Note: the PDK is modified. The flow below ran on IHP SG13G2 with a modified .lib file, in which the cells' delays, pin capacitances and power were randomly rescaled. The results are therefore not those of the original IHP SG13G2. The other PDK files (.lef, .gds, wire RC) are unchanged.

<file path="src/rtl/multi_timer.sv">
// multi_timer: NCH independent down-counting timers behind a small
// word-addressed register file, with per-channel interrupt masking.
module multi_timer #(
  parameter int NCH   = 2,
  parameter int WIDTH = 32
) (
  input  logic        clk,
  input  logic        reset,
  input  logic [5:2]  Addr,
  input  logic        WE,
  input  logic [31:0] Din,
  output logic [31:0] Dout,
  output logic        IRQ
);

  typedef enum logic [1:0] {
    IDLE,
    LOAD,
    CNT,
    INT
  } state_t;

  localparam logic [1:0] R_CTRL   = 2'b00;
  localparam logic [1:0] R_PRESET = 2'b01;
  localparam logic [1:0] R_COUNT  = 2'b10;
  localparam logic [1:0] R_STATUS = 2'b11;
  localparam logic [1:0] M_RELOAD = 2'b01;
  localparam logic [1:0] M_FREE   = 2'b10;

  state_t           state     [NCH];
  state_t           state_nx  [NCH];
  logic [3:0]       ctrl      [NCH];
  logic [3:0]       ctrl_nx   [NCH];
  logic [WIDTH-1:0] preset    [NCH];
  logic [WIDTH-1:0] preset_nx [NCH];
  logic [WIDTH-1:0] count     [NCH];
  logic [WIDTH-1:0] count_nx  [NCH];
  logic [NCH-1:0]   pending;
  logic [NCH-1:0]   pending_nx;
  logic [NCH-1:0]   hit;
  logic [NCH-1:0]   irq_vec;
  logic [1:0]       sel;

  assign sel = Addr[3:2];

  always_comb begin
    hit = '0;
    for (int i = 0; i < NCH; i++)
      hit[i] = (Addr[5:4] == 2'(i));
  end

  // A CTRL/PRESET write to a channel freezes its FSM for that cycle.
  always_comb begin
    pending_nx = pending;
    for (int i = 0; i < NCH; i++) begin
      state_nx[i]  = state[i];
      ctrl_nx[i]   = ctrl[i];
      preset_nx[i] = preset[i];
      count_nx[i]  = count[i];
      if (WE && hit[i] && sel == R_CTRL) begin
        ctrl_nx[i]    = Din[3:0];
        pending_nx[i] = 1'b0;
      end else if (WE && hit[i] && sel == R_PRESET) begin
        preset_nx[i] = Din[WIDTH-1:0];
        count_nx[i]  = Din[WIDTH-1:0];
      end else begin
        if (WE && sel == R_STATUS && |hit && Din[i])
          pending_nx[i] = 1'b0;
        unique case (state[i])
          IDLE: begin
            if (ctrl[i][0])
              state_nx[i] = LOAD;
          end
          LOAD: begin
            count_nx[i] = preset[i];
            state_nx[i] = CNT;
          end
          CNT: begin
            if (ctrl[i][0]) begin
              if (ctrl[i][2:1] == M_FREE) begin
                count_nx[i] = count[i] - WIDTH'(1);
              end else if (count[i] == '0) begin
                state_nx[i] = INT;
              end else begin
                count_nx[i] = count[i] - WIDTH'(1);
                if (count[i] == WIDTH'(1))
                  state_nx[i] = INT;
              end
            end
          end
          INT: begin
            pending_nx[i] = 1'b1;
            if (ctrl[i][2:1] == M_RELOAD) begin
              state_nx[i] = LOAD;
            end else begin
              ctrl_nx[i][0] = 1'b0;
              state_nx[i]   = IDLE;
            end
          end
        endcase
      end
    end
  end

  always_ff @(posedge clk or posedge reset) begin
    if (reset) begin
      pending <= '0;
      for (int i = 0; i < NCH; i++) begin
        state[i]  <= IDLE;
        ctrl[i]   <= '0;
        preset[i] <= '0;
        count[i]  <= '0;
      end
    end else begin
      pending <= pending_nx;
      for (int i = 0; i < NCH; i++) begin
        state[i]  <= state_nx[i];
        ctrl[i]   <= ctrl_nx[i];
        preset[i] <= preset_nx[i];
        count[i]  <= count_nx[i];
      end
    end
  end

  always_comb begin
    Dout    = '0;
    irq_vec = '0;
    for (int i = 0; i < NCH; i++) begin
      irq_vec[i] = pending[i] & ctrl[i][3];
      if (hit[i]) begin
        case (sel)
          R_CTRL:   Dout = {28'd0, ctrl[i]};
          R_PRESET: Dout = 32'(preset[i]);
          R_COUNT:  Dout = 32'(count[i]);
          default:  Dout = 32'(pending);
        endcase
      end
    end
  end

  assign IRQ = |irq_vec;

endmodule

</file>
<file path="config.mk">
export PLATFORM = ihp-sg13g2
export DESIGN_NAME = multi_timer
export DESIGN_NICKNAME = d
export VERILOG_FILES = /design/src/rtl/multi_timer.sv
export SDC_FILE = /design/constraint.sdc
export NUM_CORES = 1
export LEC_CHECK = 0
export BUFFER_PORTS_ARGS = -buffer_cell sg13g2_buf_2
export CAP_MARGIN = 0
export CELL_PAD_IN_SITES_DETAIL_PLACEMENT = 0
export CELL_PAD_IN_SITES_GLOBAL_PLACEMENT = 1
export CORE_ASPECT_RATIO = 1.5
export CORE_MARGIN = 22
export CORE_UTILIZATION = 44
export DETAILED_ROUTE_END_ITERATION = 8
export LIB_FILES = /design/modified/sg13g2_stdcell_typ_1p20V_25C.lib
export PLACE_DENSITY_LB_ADDON = 0.1
export SLEW_MARGIN = 25
export SYNTH_ARGS = -nofsm -noshare
export SYNTH_HDL_FRONTEND = slang
export SYNTH_SLANG_ARGS = --single-unit
</file>
<file path="constraint.sdc">
create_clock -name clk -period 3.4 [get_ports clk]
set_clock_uncertainty 0.2 [all_clocks]
set_input_delay 0.68 -clock clk [delete_from_list [all_inputs] [get_ports clk]]
set_output_delay 0.68 -clock clk [all_outputs]
set_load 0.02 [all_outputs]
</file>
<file path="ihp-sg13g2_excerpts/config.mk">
# Excerpt of ihp-sg13g2/config.mk
# The design's config.mk overrides what is set with ?=.
export DONT_USE_CELLS += \
sg13g2_lgcp_1 \
sg13g2_sighold \
sg13g2_slgcp_1 \
sg13g2_dfrbp_2
export IO_PLACER_V ?= Metal2
export IO_PLACER_H ?= Metal3
export CORE_MARGIN ?= 17.5
export PLACE_DENSITY ?= 0.65
export MIN_ROUTING_LAYER    ?= Metal2
export MAX_ROUTING_LAYER    ?= Metal5
</file>
<file path="ihp-sg13g2_excerpts/tech.lef">
# Excerpt of ihp-sg13g2/lef/sg13g2_tech.lef
LAYER Metal1
  TYPE ROUTING ;
  DIRECTION HORIZONTAL ;
  PITCH 0.42 ;
  WIDTH 0.16 ;
END Metal1
LAYER Metal2
  TYPE ROUTING ;
  DIRECTION VERTICAL ;
  PITCH 0.48 ;
  WIDTH 0.20 ;
END Metal2
LAYER Metal3
  TYPE ROUTING ;
  DIRECTION HORIZONTAL ;
  PITCH 0.42 ;
  WIDTH 0.20 ;
END Metal3
LAYER Metal4
  TYPE ROUTING ;
  DIRECTION VERTICAL ;
  PITCH 0.48 ;
  WIDTH 0.20 ;
END Metal4
LAYER Metal5
  TYPE ROUTING ;
  DIRECTION HORIZONTAL ;
  PITCH 0.42 ;
  WIDTH 0.20 ;
END Metal5
# Excerpt of ihp-sg13g2/lef/sg13g2_stdcell.lef
SITE CoreSite
  CLASS CORE ;
  SIZE 0.48 BY 3.78 ;
END CoreSite
</file>
<file path="ihp-sg13g2_excerpts/setRC.tcl">
# Excerpt of ihp-sg13g2/setRC.tcl
# Resistance in kohm and capacitance in pF, per um of wire. Final timing uses extracted values instead.
set_layer_rc -layer Metal2 -resistance 2.53519E-03 -capacitance 1.69121E-04
set_layer_rc -layer Metal3 -resistance 1.54329E-03 -capacitance 1.82832E-04
set_layer_rc -layer Metal4 -resistance 6.31424E-04 -capacitance 1.66454E-04
set_layer_rc -layer Metal5 -resistance 6.84051E-04 -capacitance 8.57431E-05
set_wire_rc -signal -resistance 2.07259E-03 -capacitance 1.73072E-04
set_wire_rc -clock -resistance 2.48603E-03 -capacitance 1.44812E-04
</file>
<file path="ihp-sg13g2_excerpts/modified/cells.lib">
/* Modified .lib (not the original IHP SG13G2 values) */
/* An excerpt, not the whole library; the values are the modified ones that the flow read. Cells:
   for some kinds of gate, the type with the most instances after synthesis. It also covers part of
   the worst setup path after layout. Some of that path's arcs have their delay table, with only the
   index points near the path's slews and loads. Of an arc's conditions, only those that set its
   delay on the path are kept. Further tables are examples, with their first few index points only.
   Everything else is left out. */
/* /design/modified/sg13g2_stdcell_typ_1p20V_25C.lib (modified) */
library (sg13g2_stdcell_typ_1p20V_25C) {
  delay_model : table_lookup;
  capacitive_load_unit (1,pf);
  leakage_power_unit : "1pW";
  time_unit : "1ns";
  voltage_unit : "1V";
  nom_voltage : 1.2;
  power_lut_template (POWER_7x7ds1) {
    variable_1 : input_transition_time;
    variable_2 : total_output_net_capacitance;
  }
  lu_table_template (TIMING_DELAY_7x7ds1) {
    variable_1 : input_net_transition;
    variable_2 : total_output_net_capacitance;
  }
  power_lut_template (passive_POWER_7x1ds1) {
    variable_1 : input_transition_time;
  }
  cell (sg13g2_a21oi_1) {
    area : 9.072;
    cell_leakage_power : 62.9624;
    pin (Y) {
      direction : "output";
      function : "!((A1*A2)+B1)";
      max_capacitance : 0.3;
      timing () {
        related_pin : "A1";
        timing_sense : negative_unate;
        timing_type : combinational;
        cell_rise (TIMING_DELAY_7x7ds1) {
          index_1 ("0.0186, 0.0966, 0.174");
          index_2 ("0.001, 0.0234, 0.039");
          values ( \
            "0.0417501, 0.159046, 0.239175", \
            "0.0646565, 0.187934, 0.268441", \
            "0.0771956, 0.212222, 0.293753" \
          );
        }
      }
      internal_power () {
        related_pin : "B1";
        rise_power (POWER_7x7ds1) {
          index_1 ("0.0186, 0.0966");
          index_2 ("0.001, 0.0234, 0.039");
          values ( \
            "0.00182997, 0.00219508, 0.0021614", \
            "0.00178146, 0.00199201, 0.0020312" \
          );
        }
      }
    }
    pin (A1) {
      direction : "input";
      capacitance : 0.00394824;
    }
    pin (A2) {
      direction : "input";
      capacitance : 0.00399483;
    }
    pin (B1) {
      direction : "input";
      capacitance : 0.00377056;
    }
  }
  cell (sg13g2_and2_1) {
    area : 9.072;
    cell_leakage_power : 132.106;
    pin (X) {
      direction : "output";
      function : "(A*B)";
      max_capacitance : 0.3;
      timing () {
        related_pin : "A";
        timing_sense : positive_unate;
        timing_type : combinational;
        cell_rise (TIMING_DELAY_7x7ds1) {
          index_1 ("0.0186, 0.0966, 0.174");
          index_2 ("0.001, 0.0234, 0.039");
          values ( \
            "0.0583418, 0.118872, 0.157331", \
            "0.0866687, 0.148056, 0.186447", \
            "0.105258, 0.167372, 0.205962" \
          );
        }
      }
    }
    pin (A) {
      direction : "input";
      capacitance : 0.00239001;
    }
    pin (B) {
      direction : "input";
      capacitance : 0.00238395;
    }
  }
  cell (sg13g2_buf_1) {
    area : 7.2576;
    cell_leakage_power : 100.388;
    pin (X) {
      direction : "output";
      function : "A";
      max_capacitance : 0.3;
      timing () {
        related_pin : "A";
        timing_sense : positive_unate;
        timing_type : combinational;
        cell_rise (TIMING_DELAY_7x7ds1) {
          index_1 ("0.0186, 0.0966");
          index_2 ("0.039, 0.0648, 0.108");
          values ( \
            "0.144591, 0.210045, 0.319382", \
            "0.175516, 0.240868, 0.350372" \
          );
        }
        cell_fall (TIMING_DELAY_7x7ds1) {
          index_1 ("0.0186, 0.0966, 0.174, 0.3294");
          index_2 ("0.001, 0.0234, 0.039");
          values ( \
            "0.0479555, 0.0981808, 0.129924", \
            "0.077788, 0.129344, 0.161147", \
            "0.0959331, 0.148752, 0.180655", \
            "0.12078, 0.177076, 0.208892" \
          );
        }
      }
    }
    pin (A) {
      direction : "input";
      capacitance : 0.00205968;
    }
  }
  cell (sg13g2_buf_2) {
    area : 9.072;
    pin (X) {
      direction : "output";
      function : "A";
      max_capacitance : 0.6;
      timing () {
        related_pin : "A";
        timing_sense : positive_unate;
        timing_type : combinational;
        cell_rise (TIMING_DELAY_7x7ds1) {
          index_1 ("0.0186, 0.0966, 0.174");
          index_2 ("0.001, 0.0468");
          values ( \
            "0.0510222, 0.114844", \
            "0.0850926, 0.149898", \
            "0.107137, 0.17329" \
          );
        }
      }
    }
    pin (A) {
      direction : "input";
      capacitance : 0.00238353;
    }
  }
  cell (sg13g2_dfrbpq_1) {
    area : 48.9888;
    cell_leakage_power : 362.466;
    pin (Q) {
      direction : "output";
      function : "IQ";
      max_capacitance : 0.3;
      timing () {
        related_pin : "CLK";
        timing_sense : non_unate;
        timing_type : rising_edge;
        cell_rise (TIMING_DELAY_7x7ds1) {
          index_1 ("0.0186, 0.0966, 0.174");
          index_2 ("0.001, 0.0234, 0.039");
          values ( \
            "0.140681, 0.1994, 0.238385", \
            "0.174495, 0.233732, 0.272821", \
            "0.197597, 0.256725, 0.295804" \
          );
        }
      }
    }
    pin (CLK) {
      direction : "input";
      capacitance : 0.00290816;
      internal_power () {
        rise_power (passive_POWER_7x1ds1) {
          index_1 ("0.0186, 0.0966");
          values ( \
            "0.0119305, 0.0115133" \
          );
        }
      }
    }
    pin (D) {
      direction : "input";
      capacitance : 0.0014906;
    }
    pin (RESET_B) {
      direction : "input";
      capacitance : 0.00534099;
    }
    ff (IQ,IQN) {
      clear : "RESET_B'";
      clocked_on : "CLK";
      next_state : "D";
    }
  }
  cell (sg13g2_inv_1) {
    area : 5.4432;
    cell_leakage_power : 52.9227;
    pin (Y) {
      direction : "output";
      function : "!(A)";
      max_capacitance : 0.3;
      timing () {
        related_pin : "A";
        timing_sense : negative_unate;
        timing_type : combinational;
        cell_rise (TIMING_DELAY_7x7ds1) {
          index_1 ("0.0186, 0.0966");
          index_2 ("0.001, 0.0234, 0.039");
          values ( \
            "0.0189195, 0.0781051, 0.117886", \
            "0.0366467, 0.117189, 0.158555" \
          );
        }
      }
    }
    pin (A) {
      direction : "input";
      capacitance : 0.0029248;
    }
  }
  cell (sg13g2_mux2_1) {
    area : 18.144;
    cell_leakage_power : 243.876;
    pin (X) {
      direction : "output";
      function : "(!S*A0)+(S*A1)";
      max_capacitance : 0.3;
      timing () {
        related_pin : "A0";
        timing_sense : positive_unate;
        timing_type : combinational;
        cell_rise (TIMING_DELAY_7x7ds1) {
          index_1 ("0.0186, 0.0966");
          index_2 ("0.001, 0.0234, 0.039");
          values ( \
            "0.0419918, 0.0795274, 0.103121", \
            "0.0608677, 0.0985802, 0.122225" \
          );
        }
      }
    }
    pin (A0) {
      direction : "input";
      capacitance : 0.00272494;
    }
    pin (A1) {
      direction : "input";
      capacitance : 0.00282692;
    }
    pin (S) {
      direction : "input";
      capacitance : 0.0049493;
    }
  }
  cell (sg13g2_nand2_1) {
    area : 7.2576;
    cell_leakage_power : 52.8096;
    pin (Y) {
      direction : "output";
      function : "!(A*B)";
      max_capacitance : 0.3;
    }
    pin (A) {
      direction : "input";
      capacitance : 0.00328996;
    }
    pin (B) {
      direction : "input";
      capacitance : 0.00339506;
    }
  }
  cell (sg13g2_nand2b_1) {
    area : 9.072;
    pin (Y) {
      direction : "output";
      function : "!(!A_N*B)";
      max_capacitance : 0.3;
      timing () {
        related_pin : "B";
        timing_sense : negative_unate;
        timing_type : combinational;
        cell_fall (TIMING_DELAY_7x7ds1) {
          index_1 ("0.0186, 0.0966, 0.174");
          index_2 ("0.0234, 0.039, 0.0648");
          values ( \
            "0.133831, 0.198427, 0.305074", \
            "0.169646, 0.235175, 0.342264", \
            "0.200819, 0.269614, 0.378205" \
          );
        }
      }
    }
    pin (A_N) {
      direction : "input";
      capacitance : 0.00255609;
    }
    pin (B) {
      direction : "input";
      capacitance : 0.00344892;
    }
  }
  cell (sg13g2_nor2_1) {
    area : 7.2576;
    cell_leakage_power : 54.7295;
    pin (Y) {
      direction : "output";
      function : "!(A+B)";
      max_capacitance : 0.3;
      timing () {
        related_pin : "A";
        timing_sense : negative_unate;
        timing_type : combinational;
        cell_rise (TIMING_DELAY_7x7ds1) {
          index_1 ("0.0186, 0.0966");
          index_2 ("0.001, 0.0234");
          values ( \
            "0.0226519, 0.0933752", \
            "0.0354297, 0.110182" \
          );
        }
      }
    }
    pin (A) {
      direction : "input";
      capacitance : 0.00319271;
    }
    pin (B) {
      direction : "input";
      capacitance : 0.00306501;
    }
  }
  cell (sg13g2_o21ai_1) {
    area : 9.072;
    cell_leakage_power : 103.845;
    pin (Y) {
      direction : "output";
      function : "!((A1+A2)*B1)";
      max_capacitance : 0.3;
      timing () {
        related_pin : "B1";
        timing_sense : negative_unate;
        timing_type : combinational;
        when : "(!A1 * A2)";
        cell_rise (TIMING_DELAY_7x7ds1) {
          index_1 ("0.0186, 0.0966");
          index_2 ("0.001, 0.0234, 0.039");
          values ( \
            "0.0159889, 0.0633564, 0.0952521", \
            "0.0304951, 0.0898262, 0.122415" \
          );
        }
      }
      internal_power () {
        related_pin : "B1";
        rise_power (POWER_7x7ds1) {
          index_1 ("0.0186, 0.0966, 0.174");
          index_2 ("0.001, 0.0234");
          values ( \
            "0.00207137, 0.00269951", \
            "0.00188378, 0.00241082", \
            "0.00206514, 0.0022339" \
          );
        }
      }
    }
    pin (A1) {
      direction : "input";
      capacitance : 0.00343898;
    }
    pin (A2) {
      direction : "input";
      capacitance : 0.00340741;
    }
    pin (B1) {
      direction : "input";
      capacitance : 0.00327382;
    }
  }
  cell (sg13g2_or2_1) {
    area : 9.072;
    cell_leakage_power : 90.767;
    pin (X) {
      direction : "output";
      function : "(A+B)";
      max_capacitance : 0.3;
      timing () {
        related_pin : "A";
        timing_sense : positive_unate;
        timing_type : combinational;
        cell_fall (TIMING_DELAY_7x7ds1) {
          index_1 ("0.0186, 0.0966");
          index_2 ("0.001, 0.0234");
          values ( \
            "0.0788191, 0.13377", \
            "0.103775, 0.159424" \
          );
        }
      }
    }
    pin (A) {
      direction : "input";
      capacitance : 0.00239469;
    }
    pin (B) {
      direction : "input";
      capacitance : 0.00222821;
    }
  }
  cell (sg13g2_xnor2_1) {
    area : 14.5152;
    cell_leakage_power : 149.971;
    pin (Y) {
      direction : "output";
      function : "!(A^B)";
      max_capacitance : 0.3;
      timing () {
        related_pin : "A";
        timing_sense : non_unate;
        timing_type : combinational;
        cell_rise (TIMING_DELAY_7x7ds1) {
          index_1 ("0.0186, 0.0966, 0.174");
          index_2 ("0.001, 0.0234, 0.039");
          values ( \
            "0.0331816, 0.113713, 0.168572", \
            "0.0499821, 0.133336, 0.188416", \
            "0.0604188, 0.150284, 0.20584" \
          );
        }
      }
    }
    pin (A) {
      direction : "input";
      capacitance : 0.00713967;
    }
    pin (B) {
      direction : "input";
      capacitance : 0.00646215;
    }
  }
}
</file>
Results with the modified .lib:
Cells and area after synthesis, for the excerpt's cell types
{"cell_type": "o21ai_1", "n": 163, "area_um2": 1478.7}
{"cell_type": "dfrbpq_1", "n": 142, "area_um2": 6956.4}
{"cell_type": "a21oi_1", "n": 117, "area_um2": 1061.4}
{"cell_type": "nand2_1", "n": 74, "area_um2": 537.1}
{"cell_type": "buf_1", "n": 71, "area_um2": 515.3}
{"cell_type": "inv_1", "n": 67, "area_um2": 364.7}
{"cell_type": "nor2_1", "n": 60, "area_um2": 435.5}
{"cell_type": "mux2_1", "n": 45, "area_um2": 816.5}
{"cell_type": "buf_2", "n": 37, "area_um2": 335.7}
{"cell_type": "or2_1", "n": 30, "area_um2": 272.2}
{"cell_type": "nand2b_1", "n": 24, "area_um2": 217.7}
{"cell_type": "and2_1", "n": 13, "area_um2": 117.9}
{"cell_type": "xnor2_1", "n": 8, "area_um2": 116.1}
{"cell_type": "other types (21)", "n": 304, "area_um2": 3733.1}
{"cell_type": "all cells", "n": 1155, "area_um2": 16958.2}

Cell delays on the worst setup path of the routed design
With extracted wires. A load is pins plus wire; the timer also models wire resistance, so a delay can differ from the table's value at that load.
{"block": "layout_path_start", "kind": "input-to-output", "port_arrival_ns": 0.6800}
{"cell_type": "buf_2", "arc": "A to X", "edges": "rise to rise", "input_wire_delay_ns": 0.0001, "input_slew_ns": 0.0001, "fanout": 6, "load_pF": 0.0246, "arc_delay_ns": 0.0757}
{"cell_type": "buf_1", "arc": "A to X", "edges": "rise to rise", "input_wire_delay_ns": 0.0002, "input_slew_ns": 0.0538, "fanout": 8, "load_pF": 0.0394, "arc_delay_ns": 0.1591}
{"cell_type": "nand2b_1", "arc": "B to Y", "edges": "rise to fall", "input_wire_delay_ns": 0.0007, "input_slew_ns": 0.1509, "fanout": 7, "load_pF": 0.0272, "arc_delay_ns": 0.2079}
{"cell_type": "buf_1", "arc": "A to X", "edges": "fall to fall", "input_wire_delay_ns": 0.0005, "input_slew_ns": 0.1745, "fanout": 5, "load_pF": 0.0291, "arc_delay_ns": 0.1599}
{"cell_type": "buf_1", "arc": "A to X", "edges": "fall to fall", "input_wire_delay_ns": 0.0012, "input_slew_ns": 0.0887, "fanout": 8, "load_pF": 0.0355, "arc_delay_ns": 0.1499}
{"cell_type": "buf_1", "arc": "A to X", "edges": "fall to fall", "input_wire_delay_ns": 0.0016, "input_slew_ns": 0.1052, "fanout": 8, "load_pF": 0.0318, "arc_delay_ns": 0.1481}
{"cell_type": "or2_1", "arc": "A to X", "edges": "fall to fall", "input_wire_delay_ns": 0.0003, "input_slew_ns": 0.0951, "fanout": 1, "load_pF": 0.0040, "arc_delay_ns": 0.1108}
{"cell_type": "o21ai_1", "arc": "B1 to Y", "edges": "fall to rise", "input_wire_delay_ns": 0.0000, "input_slew_ns": 0.0265, "fanout": 1, "load_pF": 0.0057, "arc_delay_ns": 0.0277}
{"cell_type": "buf_2", "arc": "A to X", "edges": "rise to rise", "input_wire_delay_ns": 0.0001, "input_slew_ns": 0.0598, "fanout": 1, "load_pF": 0.0261, "arc_delay_ns": 0.1040}
{"block": "layout_capture", "arrival_ns": 1.8282, "t_required_ns": 2.5200, "path_slack_ns": 0.6918}

Results with the modified .lib:
==> impl_results.md <==
* Total congestion overflow at 0
* Synth top area share at 0.410
* Clock tree from TritonCTS: done
* Clock Path Buffers at 3
* Crit share post-route at 0.797
* Initial Util at 0.446
* Startpoint types: input pin
* Max Slew Vio Count at 0
* Number of remaining DRC errors at 0
* Share of layout cells above drive strength 1 at 0.104
* Min cycle time layout at 2.71 ns
* Fillers at between 2000 and 2500
* Vias in the first global route at 8868
* Most frequent cells in the layout: 163 x o21ai_1, 142 x dfrbpq_1, 135 x buf_1
* Setup TNS at 0 ns
* GPL Wtd Cong at 0.487
* Row cnt at 63
* Netlist Area Pre-Place at 17000 sq um
* Root Driver: buf_8
* Clock sinks at around 140
* DRT Wirelength at 44100 um
* Worst slew pin tran at 0.814 ns
* Initial antenna violation count at 0
* Detailed placement HPWL at 34500 um
* Num CTS Buffers at 49
* Pins over their fanout limit at 1
* WP data arrival at 1.83 ns
* Antenna Diode Count at 0
* XOR/XNOR Fraction of Synth Area at 0.0111
* Static leakage at 0.954 uW
* Area leader, netlist: dfrbpq_1
* Largest net degree at the start of global routing at 17
* Hold_sp: preset[8]
* Syn Area/Cell at 14.7 sq um
* Flop-to-flop setup slack at 1.14 ns
* Critical path fanouts, max at 8
* Fmax at about 0.37 GHz
* Commonest non-fill, non-tap cell in the layout: o21ai_1
* Chip height at 284 um
* Worst reg2reg startpoint: count[32]
* RSZ-0062 raised after global routing: no
* Outcome: finished, violations left
* Total power at 7380 uW
* Complex-gate fraction of the synthesized area at 0.236
* DR vias at between 9000 and 10000
* Worst endpoint required time at 2.52 ns
* Non-filler instance count after layout at 1297
* Worst hold path class: reg -> reg
* FF-to-FF path depth at 8
* Chip Width at 204 um
* First DRT Iteration DRCs at 560
* Violated checks: fanout limit
* R2R Path End: count[56]
* Global-route wire length before repair at 66200 um
* Main combinational cell family by area after synthesis: compound AO/OA/AOI/OAI gates
* Worst hold stages at 1
* Boundary Pins at 72
* WL/cell at 34.0 um
* Cells after synthesis at 1155
* Final Hold Vio Count at 0
* Post-CTS Resized at 0
* Clk pin slew, worst setup/hold paths at roughly 0.02 ns
* Hold Path End: preset[8]
* Tap cells at 0
* Crit path kind: in -> out
* Mux share of post-synthesis cell area at 0.0571
* Max-capacitance violation count at 0
* Core box area at 38100 sq um
* Hold_buf cts at 0
* DRT antenna net count at 0
* # setup viols final at 0
* Pwr Density at 390 nW/um^2
* PortBufs at 71
* Endpoint class of the critical path: output port
* Htree depth at 5
* Register area share after synthesis at 0.410
* Primary FF master, synth: dfrbpq_1
* Overall Global Routing Usage at 0.101
* Post-Syn Nets at 1194
* Placed Cells at approximately 1200
* Worst-skew pair later-pin latency at around 0.32 ns
* Dominant cells by area after synthesis: dfrbpq_1 41%, o21ai_1 8.7%, a21oi_1 6.3%
* Final nets at roughly 1300
* Drt first pass iters at 4
* Simple-Gate Fraction of Synth Area at 0.187
* Worst vdd ir at 6.94 mV
* Post-CTS setup buffers at 0
* Vias per std cell at 7.02
* Area Growth Syn to Fin at 11.7%
* Yosys warning count at 1
* Die area at ~58000 sq um
* Synthesis-stage register bit count at 142
* Slew headroom at 0.675
* Synth unique cells at 34
[cell families after synthesis]
group	count (synthesis)
buffers and inverters	200
muxes	49
AOI/OAI and AO/OA	404
xor gates and xnor gates	13
DFF	142
and+or+nand+nor	347
[worst max-delay path by stage]
stage,cells past startpoint,start,endpoint
floorplan,1,reset,count[0]
global placement,8,Addr[3],Dout[16]
detailed placement,9,Addr[4],Dout[20]
CTS,9,Addr[4],Dout[20]
global route,9,Addr[4],Dout[20]
finish,9,Addr[4],Dout[20]
[where the power goes]
part | total, uW | internal (uW) | switching, uW
combinational | 1980 | 717 | 1270
sequential | 3770 | 3290 | 485
clock | 1620 | 999 | 624
total | 7380 | 5000 | 2380
[synthesized netlist by cell type, types with 12 or more instances]
library cell    n
nand2b_1       24
inv_1          67
o21ai_1       163
nand4_1        18
buf_4          19
a22oi_1        74
nand2_1        74
and2_1         13
nand3_1        34
or2_1          30
a21o_1         37
buf_1          71
mux2_1         45
a21oi_1       117
nor2_1         60
dfrbpq_1      142
nor2b_1        21
buf_2          37
nor3_1         26
a221oi_1       12
[stage by stage]
| step | hold WS, ns | cell area (sq um) | worst slack, ns | utilization |
|---|---|---|---|---|
| final | 0.0594 | 18900 | 0.692 | 0.498 |
| after global routing | 0.0631 | 18900 | 0.591 | 0.498 |
| after CTS | 0.0588 | 18900 | 0.703 | 0.498 |
| after detailed placement | 0.0505 | 17400 | 0.708 | 0.456 |
| after global placement | 0.0490 | 17400 | 0.737 | 0.456 |
| after floorplan | 0.0375 | 17000 | 0.0318 | - |
[layer usage]
layer / share of wire / GRT usage / up-vias / wire length, um
Metal5: 0.000091 / 0 / - / 4
Metal2: 0.54 / 0.265 / 4391 / 24000
Metal3: 0.42 / 0.152 / 250 / 18600
Metal4: 0.033 / 0 / 2 / 1460
Metal1: - / - / 4456 / -
[sequential cells by signal (all words and copies together) (netlist names)]
name     count
preset      64
pending      2
state        4
count       64
ctrl         8
[critical path, stage by stage]
cell and delay, ns:
buf_2 0.08, buf_1 0.16, nand2b_1 0.21, buf_1 0.16, buf_1 0.15, buf_1 0.15, or2_1 0.11, o21ai_1 0.03
buf_2 0.10
[cell type report]
cell class / count / area (sq um) / area share
Inverter: 67 / 365 / 0.0193
Multi-Input combinational cell: 813 / 8330 / 0.440
Clock inverter: 14 / 76.2 / 0.00402
Clock buffer: 49 / 1500 / 0.0794
Sequential cell: 142 / 6960 / 0.367
Timing Repair Buffer: 212 / 1710 / 0.0904
(Power assumes the default switching activity.)
